File: src/rtl/spartan_arb2.sv
// spartan_arb2: two-master to one-slave Spartan bus arbiter.
// Grants whole packets (SOP..EOP) to one master at a time and records the
// granted master ID in a small FIFO so responses are steered back in order.
// Build option: define SPARTAN_ARB2_FIXED_PRI_EN to let master 0 always win
// simultaneous requests (no round-robin pointer); undefined gives round-robin.
//
// Handshake: a beat transfers on a rising CLK edge where VLD and RDY are both
// high. VLD never waits on RDY of the same interface; the RDY outputs here are
// combinational from the downstream RDY of the currently selected path.
module spartan_arb2 #(
   parameter int BWIDTH      = 64,
   parameter int OUTSTANDING = 4
) (
   input  logic              CLK,
   input  logic              RST,
   input  logic [BWIDTH+1:0] SpMBUS_0,
   input  logic              SpMVLD_0,
   output logic              SpMRDY_0,
   output logic [BWIDTH+1:0] SpSBUS_0,
   output logic              SpSVLD_0,
   input  logic              SpSRDY_0,
   input  logic [BWIDTH+1:0] SpMBUS_1,
   input  logic              SpMVLD_1,
   output logic              SpMRDY_1,
   output logic [BWIDTH+1:0] SpSBUS_1,
   output logic              SpSVLD_1,
   input  logic              SpSRDY_1,
   output logic [BWIDTH+1:0] SpMBUS_S,
   output logic              SpMVLD_S,
   input  logic              SpMRDY_S,
   input  logic [BWIDTH+1:0] SpSBUS_S,
   input  logic              SpSVLD_S,
   output logic              SpSRDY_S,
   output logic              ARB_ERR
);

   localparam int SOP_BIT = BWIDTH + 1;
   localparam int EOP_BIT = BWIDTH;
   localparam int PW      = $clog2(OUTSTANDING);
   localparam int CW      = PW + 1;

   typedef enum logic [1:0] {
      IDLE = 2'd0,
      GNT0 = 2'd1,
      GNT1 = 2'd2
   } state_t;

   state_t          state;
   logic            id_mem [OUTSTANDING];
   logic [PW-1:0]   wr_ptr;
   logic [PW-1:0]   rd_ptr;
   logic [CW-1:0]   count;
   logic            arb_err;
`ifndef SPARTAN_ARB2_FIXED_PRI_EN
   logic            rr_ptr;
`endif

   logic cand_0, cand_1;
   logic fifo_full, fifo_empty;
   logic grant, grant_id;
   logic req_eop_hs;
   logic head_id;
   logic pop;
   logic err_set;

   // Only a beat carrying SOP can open a packet; mid-packet VLD in IDLE is held off.
   assign cand_0     = SpMVLD_0 & SpMBUS_0[SOP_BIT];
   assign cand_1     = SpMVLD_1 & SpMBUS_1[SOP_BIT];
   // Full uses the registered count, so a pop this cycle unblocks grants next cycle.
   assign fifo_full  = (count == CW'(OUTSTANDING));
   assign fifo_empty = (count == '0);
   assign grant      = (state == IDLE) & ~fifo_full & (cand_0 | cand_1);
`ifdef SPARTAN_ARB2_FIXED_PRI_EN
   assign grant_id   = ~cand_0;
`else
   assign grant_id   = (cand_0 & cand_1) ? rr_ptr : ~cand_0;
`endif

   assign head_id    = id_mem[rd_ptr];
   assign req_eop_hs = SpMVLD_S & SpMRDY_S & SpMBUS_S[EOP_BIT];
   assign pop        = ~fifo_empty & SpSVLD_S & SpSRDY_S & SpSBUS_S[EOP_BIT];
   assign err_set    = fifo_empty & SpSVLD_S;
   assign ARB_ERR    = arb_err;

   // Request path: pass the granted master straight through; everything else idles at 0.
   always_comb begin
      SpMBUS_S = '0;
      SpMVLD_S = 1'b0;
      SpMRDY_0 = 1'b0;
      SpMRDY_1 = 1'b0;
      case (state)
         GNT0: begin
            SpMBUS_S = SpMBUS_0;
            SpMVLD_S = SpMVLD_0;
            SpMRDY_0 = SpMRDY_S;
         end
         GNT1: begin
            SpMBUS_S = SpMBUS_1;
            SpMVLD_S = SpMVLD_1;
            SpMRDY_1 = SpMRDY_S;
         end
         default: ;
      endcase
   end

   // Response path: the FIFO head picks the destination; with nothing outstanding, drain.
   always_comb begin
      SpSBUS_0 = '0;
      SpSVLD_0 = 1'b0;
      SpSBUS_1 = '0;
      SpSVLD_1 = 1'b0;
      SpSRDY_S = 1'b0;
      if (fifo_empty) begin
         // RST gating keeps the drain ready low while reset is held.
         SpSRDY_S = RST & SpSVLD_S;
      end else if (head_id) begin
         SpSBUS_1 = SpSBUS_S;
         SpSVLD_1 = SpSVLD_S;
         SpSRDY_S = SpSRDY_1;
      end else begin
         SpSBUS_0 = SpSBUS_S;
         SpSVLD_0 = SpSVLD_S;
         SpSRDY_S = SpSRDY_0;
      end
   end

   // Grant FSM, round-robin pointer, ID FIFO bookkeeping and sticky error flag.
   always_ff @(posedge CLK or negedge RST) begin
      if (!RST) begin
         state   <= IDLE;
         wr_ptr  <= '0;
         rd_ptr  <= '0;
         count   <= '0;
         arb_err <= 1'b0;
`ifndef SPARTAN_ARB2_FIXED_PRI_EN
         rr_ptr  <= 1'b0;
`endif
         for (int i = 0; i < OUTSTANDING; i++) id_mem[i] <= 1'b0;
      end else begin
         case (state)
            IDLE:       if (grant) state <= grant_id ? GNT1 : GNT0;
            GNT0, GNT1: if (req_eop_hs) state <= IDLE;
            default:    state <= IDLE;
         endcase
`ifndef SPARTAN_ARB2_FIXED_PRI_EN
         if (grant && cand_0 && cand_1) rr_ptr <= ~rr_ptr;
`endif
         if (grant) begin
            id_mem[wr_ptr] <= grant_id;
            wr_ptr         <= wr_ptr + 1'b1;
         end
         if (pop) rd_ptr <= rd_ptr + 1'b1;
         if (grant && !pop)      count <= count + 1'b1;
         else if (!grant && pop) count <= count - 1'b1;
         if (err_set) arb_err <= 1'b1;
      end
   end

endmodule

File: config.mk
export PLATFORM = ihp-sg13g2
export DESIGN_NAME = spartan_arb2
export DESIGN_NICKNAME = d
export VERILOG_FILES = /design/src/rtl/spartan_arb2.sv
export SDC_FILE = /design/constraint.sdc
export NUM_CORES = 1
export LEC_CHECK = 0
export BUFFER_PORTS_ARGS = -buffer_cell sg13g2_buf_2
export CAP_MARGIN = 20
export CORE_MARGIN = 20
export CORE_UTILIZATION = 30
export DETAILED_ROUTE_END_ITERATION = 10
export PLACE_DENSITY = 0.79
export SLEW_MARGIN = 20
export SYNTH_ARGS = -nofsm -noshare
export SYNTH_HDL_FRONTEND = slang
export SYNTH_SLANG_ARGS = --single-unit
File: constraint.sdc
create_clock -name CLK -period 1.2 [get_ports CLK]
set_clock_uncertainty 0.1 [all_clocks]
set_input_delay 0 -clock CLK [delete_from_list [all_inputs] [get_ports CLK]]
set_output_delay 0 -clock CLK [all_outputs]
set_load 0.1 [all_outputs]
==> results of run 1 <==
## cells by family after synthesis
kind of cell	share of synthesized area
xor+xnor	0.0266
buf+inv	0.171
mux	0.0378
flops	0.168
simple gates	0.409
compound gates	0.188
## through the flow
step,setup TNS (ps),instances,cell area (um2),worst slack (ps),hold slack [ps]
after floorplan,-16480,460,4730,-220,-2.99
after global placement,0,909,16100,30.9,104
## cell usage after synthesis, drive strengths merged
cell / instances
inv: 73
nand2: 74
a21o: 2
or2: 2
nand3: 5
xor2: 2
nor2: 137
nor3: 3
nor2b: 4
a21oi: 2
a221oi: 1
mux2: 7
dfrbpq: 15
nor4: 1
a22oi: 67
xnor2: 6
or4: 1
and3: 1
buf: 44
o21ai: 4
mux4: 1
or3: 1
and2: 3
nand2b: 4
==> summary.md, run 1 <==
| Metric | Value |
|---|---|
| Final GP Congestion | `between 0.7 and 0.8` |
| Fail Step | `detailed placement (3_5_place_dp)` |
| Die W | `between 150 and 200 um` |
| Post-Syn Area | `around 4400 um2` |
| Synth top area cells | `nor2_1, dfrbpq_1, a22oi_1, nand2_1, inv_1` |
| Synth area leader | `nor2_1` |
| Register area share after synthesis | `0.168` |
| Area fraction of the dominant cell type after synthesis | `0.226` |
| Starting Density | `0.310` |
| Syn_area_per_cell | `9.51 um2` |
| Ys Warns | `1` |
| Die Y | `161 um` |
| Ports | `slightly above 400` |
| Rows | `31` |
| I/O Buffers | `between 400 and 500` |
| Syn nets | `around 670` |
| Err | `[ERROR DPL-0038] Utilization greater than 100%, impossible to legalize` |
| Post-Synthesis Cells | `460` |
| Run status | `aborted with a tool error` |
| Count of cell types in the netlist | `28` |
| Post-synthesis sequential element count | `15` |
==> run 2, diff against run 1 <==
Settings changed: CORE_UTILIZATION 30 to 33, PLACE_DENSITY 0.79 to default, PLACE_DENSITY_LB_ADDON from default to 0.15.
Clock period 1.2 ns to 1.56 ns, I/O delays scaled along.
==> run 2 against run 1 <==
Compared with the run above: the flow now finishes without violations; area after synthesis did not move; synthesized cell count did not move.
==> summary.md, run 2 <==
| Metric | Value |
|---|---|
| Run status | `completed` |
| Final WL | `just under 30 mm` |
| Nets | `~1100` |
| 1st-pass router iterations | `5` |
| Post-Synthesis Cells | `460 (unchanged)` |
| Initial DRC count | `about 350` |
| Number of buffers created by CTS | `5` |
| Commonest non-fill, non-tap cell in the layout | `buf_2` |
| WHS Endpoint | `rr_ptr` |
| Via count | `4976` |
| Area fraction of the dominant cell type after synthesis | `0.226 (unchanged)` |
| Syn nets | `666 (unchanged)` |
| Number of flip-flops in the largest register | `4` |
| Total Routing Usage GR | `0.150` |
| Worst-path maximum fanout | `8` |
| Post-layout minimum cycle time | `1500 ps` |
| Synth Flop Type | `dfrbpq_1` |
| Top Registers | `id_mem x4, count x3` |
| WP data required | `about 1500 ps` |
| Largest net degree at the start of global routing | `9` |
| Clk Latency, worst-skew pair | `around 180 ps` |
| Worst Hold Depth | `4` |
| CP Launch Type | `flop` |
| Register area share after synthesis | `0.168 (unchanged)` |
| Number of global-route vias before repair | `~4500` |
| Slowest-stage cell, CP | `mux4_1` |
| VDD IR max | `between 30000 and 40000 uV` |
| CP top delay family | `buffers and inverters` |
| Leakage | `around 300 nW` |
| Rows | `29 (-6.5%)` |
| R2R depth | `6` |
| Multi-input gate area | `just under 3000 um2` |
| CP endpoint kind | `primary output` |
| Tap cells | `0` |
| Core area | `between 10000 and 15000 um2` |
| Pwr dens | `1620 nW/um2` |
| First-pass GRT wire length | `~39 mm` |
| Critical Path AT | `1400 ps` |
| DIE AREA | `between 20000 and 25000 um2` |
| Most used cell, CP | `buf_2` |
| Syn_area_per_cell | `9.51 um2 (unchanged)` |
| Initial antenna violation count | `0` |
| Final setup viols | `0` |
| Hold_sp | `SpMBUS_1[65]` |
| Final Hold Slack | `~13 ps` |
| Count leader, synth | `nor2_1` |
| Reg2Reg Launch Point | `rd_ptr[0]` |
| Area growth syn-to-layout | `119%` |
| CP max stage delay | `around 280 ps` |
| Worst-Margin Slew | `around 350 ps` |
| Post-Syn Area | `4370 um2 (unchanged)` |
| Top reg by flops | `id_mem` |
| Max-cap viol count | `0` |
| Routed Antenna Nets | `0` |
| Ys Warns | `1 (unchanged)` |
| CTS tree | `built` |
| Root Driver | `buf_4` |
| Die W | `155 um (-3.5%)` |
| Clk sink count | `15` |
| Crit path depth | `6` |
| Synth area leader | `nor2_1` |
| Count of cell types in the netlist | `28 (unchanged)` |
| ANT cells | `0` |
| Hold Path Class | `in2reg` |
| Share of layout cells above drive strength 1 | `0.492` |
| Ports | `411 (unchanged)` |
| I/O Buffers | `410 (unchanged)` |
| Vias per cell | `between 5 and 6` |
| Commonest cells after routing, fill and taps aside | `buf_2, nor2_1, inv_1, nand2_1, a22oi_1` |
| Synth top cells by count | `nor2_1, nand2_1, inv_1` |
| RR Endpoint | `count[1]` |
| Starting Density | `0.348 (+0.0380)` |
| Period Utilization, post-route | `0.959` |
| Number of H-tree levels | `2` |
| Buffers & Inverters on Critical Path | `4` |
| WL per Instance | `approximately 33 um` |
| Total power | `~15 mW` |
| Clock-pin slew on the worst setup and hold paths | `40 ps` |
| Count of pins over their slew limit | `0` |
| Filler cell count in the final layout | `about 560` |
| Post-synthesis sequential element count | `15 (unchanged)` |
| GRT overflow | `0` |
| Slew margin rel. | `0.862` |
| Synth top area cells | `nor2_1, dfrbpq_1, a22oi_1, nand2_1, inv_1` |
| Fin util | `0.761` |
| Clock buffer depth | `2` |
| Max-fanout violation count | `0` |
| Final GP Congestion | `0.735 (-3.2%)` |
| Crit-path cells | `mux4_1 > buf_2 > buf_1 > buf_2 > nor2_1 > buf_8` |
| Die Y | `155 um (-3.5%)` |
| Reg-to-reg setup timing slack | `140 ps` |
| Crit path kind | `reg2out` |
| Register area | `737 um2` |
| Final hold viol count | `0` |
| DRC viols | `0` |
| Post-DP HPWL | `~25 mm` |
| Fmax | `approximately 670 MHz` |
run 2: cell counts after synthesis:
No cell type changed its count.
run 2: area by class of cell:
cell class                      count  area share
Clock buffer                        5     0.00758
Timing Repair Buffer              476       0.570
Clock inverter                      1    0.000569
Inverter                           73      0.0415
Sequential cell                    15      0.0770
Multi-Input combinational cell    328       0.304
run 2: metal layers:
layer   up-vias  part of all wire  routed length, um  track usage
Metal4        0             0.069               2010      0.00963
Metal3      276              0.48              14000        0.251
Metal2     2371              0.45              13200        0.353
Metal1     2329                 -                  -            -
Metal5        -                 0                  0            0
run 2: how the worst max path moves through the flow:
stage                     startpoint            to  slack (ps)
after floorplan            rd_ptr[0]  SpSBUS_0[35]          -6
after global placement     rd_ptr[1]  SpSBUS_1[40]         180
after detailed placement   rd_ptr[0]  SpSBUS_0[42]         130
after CTS                   count[0]  SpSBUS_1[38]          40
after global routing        count[0]  SpSBUS_0[33]         -40
final                      rd_ptr[0]  SpSBUS_0[46]          60
run 2: repair_timing:
item                       CTS  global route
pin swaps                    1             0
cloned                       0             0
hold buffers                 2             0
setup endpoints to repair   44            97
gates resized for setup     30            59
hold endpoints to repair     2             0
setup buffers                4             0
run 2: where the power goes:
part / internal, mW / switching, mW
combinational: 3.52 / 10.9
sequential: 0.747 / 0.123
clock: 0.119 / 0.0952
run 2: worst reg2reg max path: stages, from the launching register on:
cell	delay, ps
dfrbpq_2	230
mux4_1	280
buf_1	90
mux2_1	150
nor2_2	160
mux2_1	210
xnor2_1	90
run 2: logic make-up after synthesis:
kind of cell	share of synthesized area
mux	0.0378
flops	0.168
xor+xnor	0.0266
simple gates	0.409
compound gates	0.188
buf+inv	0.171
run 2: stage by stage:
| stage | area, um2 | setup slack [ps] | setup TNS, ps | std cells |
|---|---|---|---|---|
| after global routing | 9570 | -40.6 | -209 | 898 |
| after CTS | 9280 | 36.2 | 0 | 898 |
| after global placement | 8950 | 181 | 0 | 886 |
| after floorplan | 4370 | -5.74 | -172 | 460 |
| final | 9570 | 63.3 | 0 | 898 |
| after detailed placement | 8950 | 129 | 0 | 886 |
Power figures use the tool's default switching activity.
